==> src/rtl/prog_loader.sv <==
// ---------------------------------------------------------------------------
// prog_loader
// Byte-stream program loader: the writer side of the processor's instruction
// memory. Accepts a frame of {LEN_HI, LEN_LO, N x {DATA_HI, DATA_LO}, CSUM},
// writes each 16-bit word to consecutive addresses starting at 0, and keeps
// the processor held in reset until a frame with a good XOR checksum lands.
//
// Ports:
//   clk                  system clock
//   reset                asynchronous active-low reset
//   in_data/in_valid     incoming stream byte and its qualifier
//   in_ready             loader can take a byte this cycle
//   start                one-cycle pulse, re-arms the loader from DONE/ERR
//   mem_we/mem_addr/mem_wdata  instruction memory write port
//   cpu_hold             1 = keep the processor in reset
//   done                 sticky: load finished with good checksum
//   error                sticky: checksum mismatch or length overflow
//   words_loaded         number of words written in the current frame
//   current_state_output FSM state for monitoring
// ---------------------------------------------------------------------------
module prog_loader #(
    parameter int ADDR_W = 8,
    parameter int WORD_W = 16
) (
    input  logic              clk,
    input  logic              reset,
    input  logic [7:0]        in_data,
    input  logic              in_valid,
    output logic              in_ready,
    input  logic              start,
    output logic              mem_we,
    output logic [ADDR_W-1:0] mem_addr,
    output logic [WORD_W-1:0] mem_wdata,
    output logic              cpu_hold,
    output logic              done,
    output logic              error,
    output logic [ADDR_W:0]   words_loaded,
    output logic [2:0]        current_state_output
);

    typedef enum logic [2:0] {
        S_LEN_HI  = 3'd0,
        S_LEN_LO  = 3'd1,
        S_DATA_HI = 3'd2,
        S_DATA_LO = 3'd3,
        S_CSUM    = 3'd4,
        S_DONE    = 3'd5,
        S_ERR     = 3'd6
    } state_t;

    // Largest legal word count, widened so that 2^ADDR_W itself is representable.
    localparam logic [16:0] MAX_WORDS = 17'(2 ** ADDR_W);

    state_t              state_reg;
    logic [15:0]         len_reg;
    logic [7:0]          hi_reg;
    logic [7:0]          csum_reg;
    logic [ADDR_W:0]     wl_reg;
    logic [ADDR_W-1:0]   addr_reg;
    logic [WORD_W-1:0]   wdata_reg;
    logic                we_reg;
    logic                hold_reg;
    logic                done_reg;
    logic                err_reg;

    logic                ready_int;
    logic                accept;
    logic [16:0]         len_full;
    logic [16:0]         wl_next_full;

    // No byte is taken during the write-strobe cycle so each word gets its
    // own single-cycle mem_we pulse.
    assign ready_int = !we_reg && (state_reg inside {S_LEN_HI, S_LEN_LO, S_DATA_HI,
                                                     S_DATA_LO, S_CSUM});
    assign accept    = in_valid && ready_int;

    // Length as it will be once the low byte currently on the bus is taken.
    assign len_full     = {1'b0, len_reg[15:8], in_data};
    assign wl_next_full = 17'(wl_reg) + 17'd1;

    always_ff @(posedge clk or negedge reset) begin
        if (!reset) begin
            state_reg <= S_LEN_HI;
            len_reg   <= '0;
            hi_reg    <= '0;
            csum_reg  <= '0;
            wl_reg    <= '0;
            addr_reg  <= '0;
            wdata_reg <= '0;
            we_reg    <= 1'b0;
            hold_reg  <= 1'b1;
            done_reg  <= 1'b0;
            err_reg   <= 1'b0;
        end else begin
            we_reg <= 1'b0;
            case (state_reg)
                S_LEN_HI: begin
                    if (accept) begin
                        len_reg[15:8] <= in_data;
                        csum_reg      <= csum_reg ^ in_data;
                        state_reg     <= S_LEN_LO;
                    end
                end
                S_LEN_LO: begin
                    if (accept) begin
                        len_reg[7:0] <= in_data;
                        csum_reg     <= csum_reg ^ in_data;
                        // Overflow is caught here, before any memory write.
                        if (len_full > MAX_WORDS) begin
                            state_reg <= S_ERR;
                            err_reg   <= 1'b1;
                        end else if (len_full == 17'd0) begin
                            state_reg <= S_CSUM;
                        end else begin
                            state_reg <= S_DATA_HI;
                        end
                    end
                end
                S_DATA_HI: begin
                    if (accept) begin
                        hi_reg    <= in_data;
                        csum_reg  <= csum_reg ^ in_data;
                        state_reg <= S_DATA_LO;
                    end
                end
                S_DATA_LO: begin
                    if (accept) begin
                        csum_reg  <= csum_reg ^ in_data;
                        we_reg    <= 1'b1;
                        wdata_reg <= {hi_reg, in_data};
                        addr_reg  <= wl_reg[ADDR_W-1:0];
                        wl_reg    <= wl_reg + 1'b1;
                        // Next state is decided from the post-increment count,
                        // so the strobe cycle already shows where we go next.
                        if (wl_next_full < {1'b0, len_reg}) begin
                            state_reg <= S_DATA_HI;
                        end else begin
                            state_reg <= S_CSUM;
                        end
                    end
                end
                S_CSUM: begin
                    if (accept) begin
                        if (in_data == csum_reg) begin
                            state_reg <= S_DONE;
                            done_reg  <= 1'b1;
                            hold_reg  <= 1'b0;
                        end else begin
                            state_reg <= S_ERR;
                            err_reg   <= 1'b1;
                        end
                    end
                end
                S_DONE, S_ERR: begin
                    if (start) begin
                        state_reg <= S_LEN_HI;
                        done_reg  <= 1'b0;
                        err_reg   <= 1'b0;
                        hold_reg  <= 1'b1;
                        csum_reg  <= '0;
                        wl_reg    <= '0;
                        addr_reg  <= '0;
                        len_reg   <= '0;
                    end
                end
                default: begin
                    state_reg <= S_ERR;
                    err_reg   <= 1'b1;
                    hold_reg  <= 1'b1;
                end
            endcase
        end
    end

    assign in_ready             = ready_int;
    assign mem_we               = we_reg;
    assign mem_addr             = addr_reg;
    assign mem_wdata            = wdata_reg;
    assign cpu_hold             = hold_reg;
    assign done                 = done_reg;
    assign error                = err_reg;
    assign words_loaded         = wl_reg;
    assign current_state_output = state_reg;

endmodule

==> config.mk <==
export PLATFORM = ihp-sg13g2
export DESIGN_NAME = prog_loader
export DESIGN_NICKNAME = d
export VERILOG_FILES = /design/src/rtl/prog_loader.sv
export SDC_FILE = /design/constraint.sdc
export NUM_CORES = 1
export LEC_CHECK = 0
export BUFFER_PORTS_ARGS = -buffer_cell sg13g2_buf_2
export CELL_PAD_IN_SITES_DETAIL_PLACEMENT = 0
export CELL_PAD_IN_SITES_GLOBAL_PLACEMENT = 1
export CORE_AREA = 22 22 175 178
export CTS_BUF_LIST = sg13g2_buf_8 sg13g2_buf_16
export CTS_CLUSTER_DIAMETER = 80
export DETAILED_ROUTE_END_ITERATION = 8
export DIE_AREA = 0 0 197 200
export PLACE_DENSITY = 0.58
export SLEW_MARGIN = 5
export SYNTH_ARGS = -nofsm -noshare
export SYNTH_HDL_FRONTEND = slang
export SYNTH_SLANG_ARGS = --single-unit
export TNS_END_PERCENT = 10
==> constraint.sdc <==
create_clock -name clk -period 1.4 [get_ports clk]
set_input_delay 0.28 -clock clk [delete_from_list [all_inputs] [get_ports clk]]
set_output_delay 0.28 -clock clk [all_outputs]
set_load 0.005 [all_outputs]
== Word level (Yosys, flattened, before mapping) ==
Index checks and enable logic that the tools add are counted.
Widths: inputs -> output; s select.

* Register bits after elaboration: 72
* Logic and storage cells: 98

* $add $sub $neg: 2
* Magnitude comparators: 2
* Eq/ne operators: 17
* Muxes and demuxes: 38
* Bitwise operators: 3
* Reductions and logical operators: 24

{| class="wikitable"
|+ Operators by type and width
! kind !! count
|-
| $pmux 8 s2 || 4
|-
| $mux 8 || 4
|-
| $mux 3 || 9
|-
| $mux 9 || 2
|-
| $pmux 3 s6 || 1
|-
| $pmux 9 s2 || 1
|-
| $logic_not 17->1 || 1
|-
| $gt 16x9->1 const B || 1
|-
| $lt 10x16->1 || 1
|-
| $mux 16 || 1
|-
| $ne 2x2->1 const B || 7
|-
| $mux 1 || 12
|-
| $reduce_and 3->1 || 4
|-
| $reduce_and 6->1 || 2
|-
| $add 9x1->10 const B || 1
|-
| $reduce_bool 2->1 || 5
|-
| $add 9x1->9 const B || 1
|-
| $eq 3x3->1 const B || 3
|-
| $eq 8x8->1 || 1
|-
| $reduce_and 4->1 || 2
|-
| $xor 8x8->8 || 1
|-
| $eq 3x2->1 const B || 2
|-
| $ne 2x1->1 const B || 3
|-
| $reduce_bool 5->1 || 1
|-
| other kinds (13) || 16
|}

== Depth between registers and ports, before layout ==
Gate-level depths: netlist (run 1).

* Word-level depth: 6
* Gate-level depth with buffers: 10
* Mapped depth without buffers: 8

== Worst setup path after synthesis (run 1) ==
OpenSTA, ideal clock, no wires.

* Kind: register -> register
* Start point: register wl_reg[2], in the netlist words_loaded[2]
* End point: register state_reg[2], in the netlist current_state_output[2]
* Library setup time: 135 ps
* Data arrival time: 1181 ps
* Data required time: 1265 ps
* Path slack: 84 ps
* Cell stages (with the launch flop): 10
* Buffers on the path: 2
* Clock period less this slack: 1316 ps
* Cell sequence: dfrbpq_1 > buf_8 > nand4_1 > buf_4 > nor3_2 > xnor2_1 > a221oi_1 > a21o_1 > o21ai_1 > nor4_2

* Longest elaborated chain between the ends: 5

{| class="wikitable"
|+ RTL lines
! what !! line !! text
|-
| start, declared || 58 || <nowiki>logic [ADDR_W:0] wl_reg;</nowiki>
|-
| start signal, assigned || 132 || <nowiki>wl_reg <= wl_reg + 1'b1;</nowiki>
|-
| $add 9x1->10 || 79 || <nowiki>assign wl_next_full = 17'(wl_reg) + 17'd1;</nowiki>
|-
| $lt 10x16->1 || 135 || <nowiki>if (wl_next_full < {1'b0, len_reg}) begin</nowiki>
|-
| $mux 3 || 135 ||
|-
| $mux 3 || 127 || <nowiki>if (accept) begin</nowiki>
|-
| $pmux 3 s6 || 96 || <nowiki>case (state_reg)</nowiki>
|-
| end signal, assigned || 101 || <nowiki>state_reg <= S_LEN_LO;</nowiki>
|-
| end signal, assigned || 136 || <nowiki>state_reg <= S_DATA_HI;</nowiki>
|-
| end signal, assigned || 138 || <nowiki>state_reg <= S_CSUM;</nowiki>
|-
| end, declared || 54 || <nowiki>state_t state_reg;</nowiki>
|}

No other way between the ends. The select of a mux whose other input is x is not followed.
A chain may end at the register's enable or synchronous reset.

== Worst setup path after layout (run 1) ==
* Start point: register wl_reg[1], in the netlist words_loaded[1]
* End point: register state_reg[2], in the netlist current_state_output[2]

The elaborated chain is that of the path after synthesis.

==> flow_summary.json, run 1 <==
{
  "synth_cell_types": 33,
  "numCtsBuffers": 17,
  "wl_per_cell_um": 27.9,
  "slew_viol_final": 0,
  "vias": 3332,
  "antenna_found_initial": 0,
  "drv_cap": 0,
  "relSlewSlack": 0.890,
  "yosysMostFrequentCell": "dfrbpq_1",
  "finalPower_uw": 9180,
  "crit_path_top_delay_cell": "dfrbpq_2",
  "crit_family": "simple AND/OR/NAND/NOR gates",
  "ys_warn_count": 1,
  "clock_latency_ns": 0.30,
  "hpwl_mm": 12.2,
  "grt_pass1_wl_mm": 23.9,
  "final_net_count": 559,
  "syn-num-nets": 418,
  "synth_area_per_cell_um2": 16.9,
  "grt_pass1_vias": 3453,
  "die_y_um": 200,
  "leakagePower_uw": 0.985,
  "period_share": 0.980,
  "rows": 41,
  "outcome": "complete, but fails checks",
  "fillers": 1533,
  "drcViolationCount": 0,
  "cts.sinks": 72,
  "wl_mm": 15.5,
  "drive_gt1_frac": 0.208,
  "fp.coreArea_um2": 23700,
  "setup_ws_ns": 0.0278,
  "hold_path_class": "in2async",
  "critical_path.endpoint_type": "flop",
  "violations": "fanout limit",
  "synth_area_leader_cell": "dfrbpq_1",
  "diodes": 0,
  "worstSetupStartpointType": "flop",
  "gr-total-overflow": 0,
  "cp.required_ns": 1.56,
  "ir_drop_mv": 14.5,
  "postSynthCellCount": 406,
  "cts_tree": "built",
  "worst_pin_slew_ns": 0.276,
  "grt_use_total": 0.0551,
  "area_growth_pct": 26.3,
  "drtIter0Drc": 119,
  "htree_levels": 4,
  "cp_num_buf_inv": 1,
  "synth_seq_area_share": 0.513,
  "r2r-start": "words_loaded[1]",
  "syn_area_um2": 6880,
  "grt_max_degree": 17,
  "placement.io_buffers": 52,
  "critical-path-max-stage-delay_ns": 0.19,
  "tap_cells": 0,
  "die-area_um2": 39400,
  "gp_congestion": 0.504,
  "rrSetupSlack_ns": 0.03,
  "hold_viol_final": 0,
  "setup_viol": 0,
  "fanout_violations": 1,
  "fin_crit_ns": 1.37,
  "via_per_inst": 6.03,
  "synth_ff_type": "dfrbpq_1",
  "regArea_um2": 3530,
  "worstReg2RegEnd": "current_state_output[2]",
  "cts.clk_slew.worst_paths_ns": 0.03,
  "dr.pass1.iters": 4,
  "io_pins": 53,
  "start_util": 0.291,
  "power.density_nw_per_um2": 1060,
  "skew_ns": 0.00624,
  "synthTopCellsByArea": "dfrbpq_1, o21ai_1, mux2_1",
  "postRouteAntennaNets": 0,
  "place_ws_ns": -0.163,
  "path_class": "reg2reg",
  "path_max_fanout": 8,
  "worstRegToRegCells": 8,
  "root_buffer": "buf_8",
  "multi_input_area_um2": 3000,
  "yosysTopAreaCellShare": 0.513,
  "clockBufferDepth": 2,
  "max_freq_ghz": 0.729,
  "die_w_um": 197,
  "synth_seq_cells": 72,
  "path_cells": "nand4_1 > buf_4 > nor3_2 > xnor2_1 > a221oi_1 > a21o_1 > o21ai_1 > nor4_2",
  "hold_buffers": 0,
  "rsz0062_at_grt": "true",
  "synth_common_cells": "dfrbpq_1, o21ai_1, nand2_1, a21oi_1, mux2_1",
  "cp.arrival_ns": 1.53
}
## report_power, final
group	internal, µW	switching (µW)	total [µW]
Combinational	1190	1110	2310
Clock	1720	726	2450
Sequential	4010	405	4420
Total	6930	2240	9180
## timing repair
action	CTS	global route
pin swaps	1	12
gates resized for setup	2	4
endpoints found under the setup margin	3	10
setup buffers	1	6
cloned	0	0
## worst reg2reg max path, stage by stage, from the launching register on
cell and delay, ns:
dfrbpq_2 0.19, nand4_1 0.15, buf_4 0.14, nor3_2 0.16, xnor2_1 0.10, a221oi_1 0.14, a21o_1 0.17, o21ai_1 0.08
nor4_2 0.11
## worst max path at each step
stage                     depth (start not counted)       startpoint  slack [ns]                       to
after floorplan                                   9  words_loaded[2]        0.08  current_state_output[2]
after global placement                           10       in_data[6]       -0.12  current_state_output[2]
after detailed placement                         10       in_data[6]       -0.16  current_state_output[2]
after CTS                                         8  words_loaded[2]      -0.006  current_state_output[2]
after global routing                              8  words_loaded[1]       -0.09  current_state_output[2]
final                                             8  words_loaded[1]        0.03  current_state_output[2]
## layout make-up
type	instances	area share
multi-input cells	291	0.346
inverters	24	0.0155
clock buffers	17	0.0863
repair buffers	141	0.141
clock inverters	8	0.00501
flip-flops and latches	72	0.407
## metrics by stage
step                std cells  hold WS [ns]  setup TNS, ns   util  instance area (µm²)
floorplan                 406         0.269              0      -                 6880
global placement          521         0.276         -0.343  0.331                 7830
detailed placement        521         0.280         -0.382  0.331                 7830
CTS                       547         0.195       -0.00633  0.365                 8630
global route              553         0.192         -0.210  0.367                 8690
finish                    553         0.205              0  0.367                 8690
## kinds of logic (layout without fill, tap and decap cells)
kind of cell           Yosys count  count (layout)  share of synthesized area
AND/OR/NAND/NOR                162             162                      0.214
buffers and inverters           43             190                     0.0514
XOR/XNOR                        12              12                     0.0253
flip-flops                      72              72                      0.513
AO/OA/AOI/OAI                   94              94                      0.135
multiplexers                    23              23                     0.0607
## per-layer routing
metal,wire length [µm],part of all wire,vias up,GRT usage
Metal1,-,-,1768,-
Metal2,8430,0.55,1519,0.142
Metal3,6760,0.44,45,0.0857
Metal4,261,0.017,0,0
Metal5,0,0,-,0
## cells in the final DEF (no fill, tap or decap), drive strengths merged
cell / netlist / routed
xnor2: 12 / 12
a221oi: 4 / 4
nand3: 22 / 22
nor2: 24 / 24
nand2b: 11 / 11
a22oi: 2 / 2
nor2b: 6 / 6
nand2: 46 / 46
dfrbpq: 72 / 72
nor4: 12 / 12
nand4: 8 / 8
inv: 24 / 32
nand3b: 1 / 1
buf: 19 / 158
and2: 4 / 4
mux2: 23 / 23
or2: 3 / 3
and3: 2 / 2
a21o: 13 / 13
or3: 2 / 2
a21oi: 27 / 27
nor3: 21 / 21
o21ai: 48 / 48
(Power assumes the default switching activity.)
==> run 2: changes to the inputs <==
- CORE_AREA: 22 22 175 178 -> 22 22 155 158
- DIE_AREA: 0 0 197 200 -> 0 0 177 180
- PLACE_DENSITY: 0.58 -> 0.75
- clock period: 1.4 -> 1.2 ns (I/O delays scaled with it)
==> flow_summary.json, run 2 (same netlist as run 1, synthesis figures left out) <==
{
  "io_pins": 53,
  "skew_ns": 0.00701,
  "setup_viol": 2,
  "cts.clk_slew.worst_paths_ns": 0.03,
  "max_freq_ghz": 0.736,
  "placement.io_buffers": 52,
  "cts.sinks": 72,
  "worstSetupStartpointType": "flop",
  "wl_mm": 15.1,
  "cp_num_buf_inv": 1,
  "power.density_nw_per_um2": 1200,
  "period_share": 1.13,
  "rrSetupSlack_ns": -0.16,
  "drive_gt1_frac": 0.216,
  "grt_pass1_vias": 3671,
  "ir_drop_mv": 16.9,
  "numCtsBuffers": 17,
  "vias": 3505,
  "crit_family": "simple AND/OR/NAND/NOR gates",
  "critical-path-max-stage-delay_ns": 0.19,
  "die_w_um": 177,
  "gp_congestion": 0.507,
  "rows": 35,
  "finalPower_uw": 11100,
  "grt_pass1_wl_mm": 23.9,
  "wl_per_cell_um": 25.0,
  "path_depth": 9,
  "via_per_inst": 5.82,
  "clock_latency_ns": 0.29,
  "relSlewSlack": 0.915,
  "post-route-util": 0.526,
  "cp.arrival_ns": 1.52,
  "hold_buffers": 0,
  "postRouteAntennaNets": 0,
  "path_cells": "nand4_1 > buf_4 > o21ai_1 > nor2b_1 > a221oi_1 > nand2b_1 > nand3_1 > o21ai_1 > nor4_2",
  "htree_levels": 4,
  "hpwl_mm": 11.6,
  "grt_use_total": 0.0656,
  "fanout_violations": 1,
  "leakagePower_uw": 0.586,
  "area_growth_pct": 33.9,
  "dpl_cell_area_um2": 8310,
  "hold_path_class": "in2async",
  "outcome": "complete, but fails checks",
  "grt_max_degree": 17,
  "drtIter0Drc": 109,
  "fillers": 983,
  "antenna_found_initial": 0,
  "final_cells": 602,
  "critical_path.endpoint_type": "flop",
  "drv_cap": 0,
  "start_util": 0.392,
  "path_max_fanout": 3,
  "hold_viol_final": 0,
  "die_y_um": 180,
  "cts_tree": "built",
  "worst_pin_slew_ns": 0.214,
  "critPathCapture": "current_state_output[2]",
  "tap_cells": 0,
  "rsz0062_at_grt": "true",
  "final_net_count": 608,
  "layout_commonest_cell": "buf_1",
  "root_buffer": "buf_8",
  "path_common_cell": "o21ai_1",
  "r2r-start": "words_loaded[4]",
  "fp.coreArea_um2": 17500,
  "setup_ws_ns": -0.159,
  "path_class": "reg2reg",
  "diodes": 0,
  "most-common-layout-cells": "buf_1, dfrbpq_1, buf_2",
  "dpl.cell_count": 569,
  "clockBufferDepth": 2,
  "cp.required_ns": 1.36,
  "worstRegToRegCells": 9,
  "crit_path_top_delay_cell": "dfrbpq_2",
  "fin_crit_ns": 1.36,
  "cp-startpoint": "words_loaded[4]",
  "slew_viol_final": 0,
  "fin_area_um2": 9210,
  "die-area_um2": 31900,
  "dr.pass1.iters": 4,
  "drcViolationCount": 0,
  "worstReg2RegEnd": "current_state_output[2]",
  "gr-total-overflow": 0,
  "violations": "fanout limit, setup timing"
}
-- run 2: cell types whose count changed in the layout (fill, tap and decap cells not counted), sizes merged --
cell / previous run / this run
buf: 158 / 207
-- run 2: metal layers --
metal | routed length, µm | vias to the layer above | GRT usage | share of wire
Metal4 | 228 | 0 | 0.000696 | 0.015
Metal5 | 0 | - | 0 | 0
Metal2 | 8090 | 1580 | 0.161 | 0.54
Metal3 | 6760 | 50 | 0.107 | 0.45
Metal1 | - | 1875 | - | -
-- run 2: worst min path at each step --
stage	startpoint	end	slack, ns	depth (start not counted)
after floorplan	done	done	0.27	2
after global placement	mem_wdata[7]	mem_wdata[7]	0.27	2
after detailed placement	done	done	0.28	2
after CTS	reset	mem_wdata[8]	0.18	1
after global routing	reset	mem_wdata[8]	0.18	1
final	reset	mem_wdata[8]	0.19	1
-- run 2: where the power goes --
group	switching, µW	total (µW)	internal, µW
Combinational	1470	3120	1650
Clock	849	2860	2010
Sequential	405	5080	4670
Total	2720	11100	8330
-- run 2: final cells by class --
cell class / instances / area [µm²] / share of cell area
clock inverters: 8 / 43.5 / 0.00473
repair buffers: 190 / 1740 / 0.188
inverters: 24 / 136 / 0.0148
flip-flops and latches: 72 / 3530 / 0.383
multi-input cells: 291 / 3020 / 0.327
clock buffers: 17 / 749 / 0.0813
-- run 2: worst register-to-register path: cells and delay by family, from the launching register on --
kind,cells,stage delay [ns]
buffers and inverters,1,0.12
AND/OR/NAND/NOR,5,0.61
flip-flops,1,0.19
AO/OA/AOI/OAI,3,0.31
-- run 2: stage by stage --
step | hold slack, ns | TNS, ns | worst slack (ns)
2_1_floorplan | 0.269 | -0.631 | -0.116
3_3_place_gp | 0.271 | -0.863 | -0.235
3_5_place_dp | 0.276 | -1.02 | -0.284
4_1_cts | 0.178 | -0.288 | -0.133
5_1_grt | 0.182 | -1.29 | -0.277
6_report | 0.186 | -0.308 | -0.159
-- run 2: timing repair --
item,4_1_cts,5_1_grt
setup buffers,3,5
endpoints found under the setup margin,4,47
cloned,0,0
pin swaps,5,12
gates resized for setup,2,12
==> run 3: changes to the inputs <==
--- a/config.mk
+++ b/config.mk
@@ -10,3 +10,3 @@
 export CELL_PAD_IN_SITES_GLOBAL_PLACEMENT = 1
-export CORE_AREA = 22 22 155 158
+export CORE_AREA = 22 22 180 136
 export CTS_BUF_LIST = sg13g2_buf_8 sg13g2_buf_16
@@ -14,4 +14,4 @@
 export DETAILED_ROUTE_END_ITERATION = 8
-export DIE_AREA = 0 0 177 180
-export PLACE_DENSITY = 0.75
+export DIE_AREA = 0 0 202 158
+export PLACE_DENSITY = 0.76
 export SLEW_MARGIN = 5
--- a/constraint.sdc
+++ b/constraint.sdc
@@ -3,2 +3,2 @@
 set_output_delay 0.24 -clock clk [all_outputs]
-set_load 0.005 [all_outputs]
+set_load 0.01 [all_outputs]
==> flow_summary.json, run 3 (same netlist as run 1, synthesis figures left out) <==
{
  "worstSetupStartpointType": "flop",
  "vias": 3566,
  "path_max_fanout": 2,
  "power.density_nw_per_um2": 1200,
  "gr-total-overflow": 0,
  "setup_ws_ns": -0.265,
  "die_w_um": 202,
  "drv_cap": 0,
  "r2r-start": "len_reg[14]",
  "path_common_cell": "nor4_2",
  "placement.io_buffers": 52,
  "whs_ns": 0.191,
  "htree_levels": 4,
  "worstReg2RegEnd": "current_state_output[2]",
  "root_buffer": "buf_8",
  "hpwl_mm": 12.0,
  "post-route-util": 0.540,
  "crit_path_top_delay_cell": "dfrbpq_2",
  "fanout_violations": 1,
  "path_cells": "nor4_2 > nand3b_1 > buf_4 > nor3_2 > nor4_2 > a221oi_1 > buf_1 > nand3_1 > o21ai_1 > nor4_2",
  "rsz0062_at_grt": "true",
  "hold_viol_final": 0,
  "dr_wl_metal4_um": 429,
  "hold_buffers": 0,
  "wl_per_cell_um": 25.5,
  "most-common-layout-cells": "buf_1, buf_2, dfrbpq_1",
  "wl_mm": 15.5,
  "cp.required_ns": 1.37,
  "cp.arrival_ns": 1.63,
  "wl_metal3_mm": 7.02,
  "dpl.cell_count": 568,
  "via_per_inst": 5.88,
  "skew_ns": 0.00733,
  "critical-path-max-stage-delay_ns": 0.18,
  "antenna_found_initial": 0,
  "clock_latency_ns": 0.29,
  "diodes": 0,
  "grt_pass1_vias": 3794,
  "hold_path_class": "in2async",
  "area_growth_pct": 35.9,
  "grt_pass1_wl_mm": 24.2,
  "fin_crit_ns": 1.47,
  "fp.coreArea_um2": 17300,
  "cp_num_buf_inv": 2,
  "crit_family": "simple AND/OR/NAND/NOR gates",
  "finalPower_uw": 11200,
  "io_pins": 53,
  "path_class": "reg2reg",
  "postRouteAntennaNets": 0,
  "outcome": "complete, but fails checks",
  "metal2_length_mm": 8.01,
  "grt_use_total": 0.0657,
  "rrSetupSlack_ns": -0.27,
  "dr.pass1.iters": 6,
  "ir_drop_mv": 16.4,
  "die_y_um": 158,
  "period_share": 1.22,
  "drcViolationCount": 0,
  "drtIter0Drc": 157,
  "slew_viol_final": 0,
  "cts_tree": "built",
  "critical_path.endpoint_type": "flop",
  "start_util": 0.397,
  "worst_pin_slew_ns": 0.230,
  "violations": "fanout limit, setup timing",
  "place_ws_ns": -0.295,
  "die-area_um2": 31900,
  "numCtsBuffers": 17,
  "max_freq_ghz": 0.683,
  "final_net_count": 612,
  "cts.sinks": 72,
  "cts.clk_slew.worst_paths_ns": 0.03,
  "final_cells": 606,
  "layout_commonest_cell": "buf_1",
  "clockBufferDepth": 2,
  "tap_cells": 0,
  "setup_viol": 13,
  "worstRegToRegCells": 10,
  "grt_max_degree": 17,
  "leakagePower_uw": 0.561,
  "rows": 29,
  "relSlewSlack": 0.908,
  "drive_gt1_frac": 0.252,
  "gp_congestion": 0.501
}
==> run 3: where the power goes <==
part,total [µW],switching (µW),internal (µW)
logic,3260,1590,1670
registers,5120,425,4700
clock network,2850,837,2010
total,11200,2850,8380
==> run 3: worst max path at each step <==
stage	end	depth (start not counted)	slack (ns)	from
detailed placement	current_state_output[2]	9	-0.30	in_data[1]
global placement	current_state_output[2]	9	-0.24	in_data[1]
floorplan	current_state_output[2]	9	-0.14	words_loaded[2]
global route	current_state_output[2]	10	-0.38	len_reg[14]
finish	current_state_output[2]	10	-0.27	len_reg[14]
CTS	current_state_output[2]	10	-0.23	len_reg[13]
==> run 3: final cells by class <==
class / count / area (µm²)
clock inverter: 8 / 43.5
timing repair buffer: 194 / 1790
inverter: 24 / 138
fill: 977 / 7970
clock buffer: 17 / 749
sequential: 72 / 3540
multi-input combinational: 291 / 3080
==> run 3: metrics by stage <==
stage,area (µm²),TNS [ns]
global placement,8290,-1.47
detailed placement,8290,-1.99
CTS,9160,-0.361
global route,9350,-2.89
finish,9350,-0.775
floorplan,6880,-1.11
==> run 3: metal layers <==
layer	GRT usage	up-vias	part of all wire
Metal5	0	-	0
Metal4	0	0	0.028
Metal3	0.110	72	0.45
Metal2	0.160	1617	0.52
Metal1	-	1877	-
==> run 3: worst register-to-register path, stage by stage, from the launching register on <==
cell      delay, ns
dfrbpq_2       0.18
nor4_2         0.16
nand3b_1       0.14
buf_4          0.11
nor3_2         0.12
nor4_2         0.06
a221oi_1       0.15
buf_1          0.13
nand3_1        0.09
o21ai_1        0.14
nor4_2         0.06
==> run 3: what timing repair did <==
action | CTS | global route
gates resized for setup | 14 | 28
pin swaps | 11 | 22
setup buffers | 5 | 8
setup endpoints to repair | 45 | 42
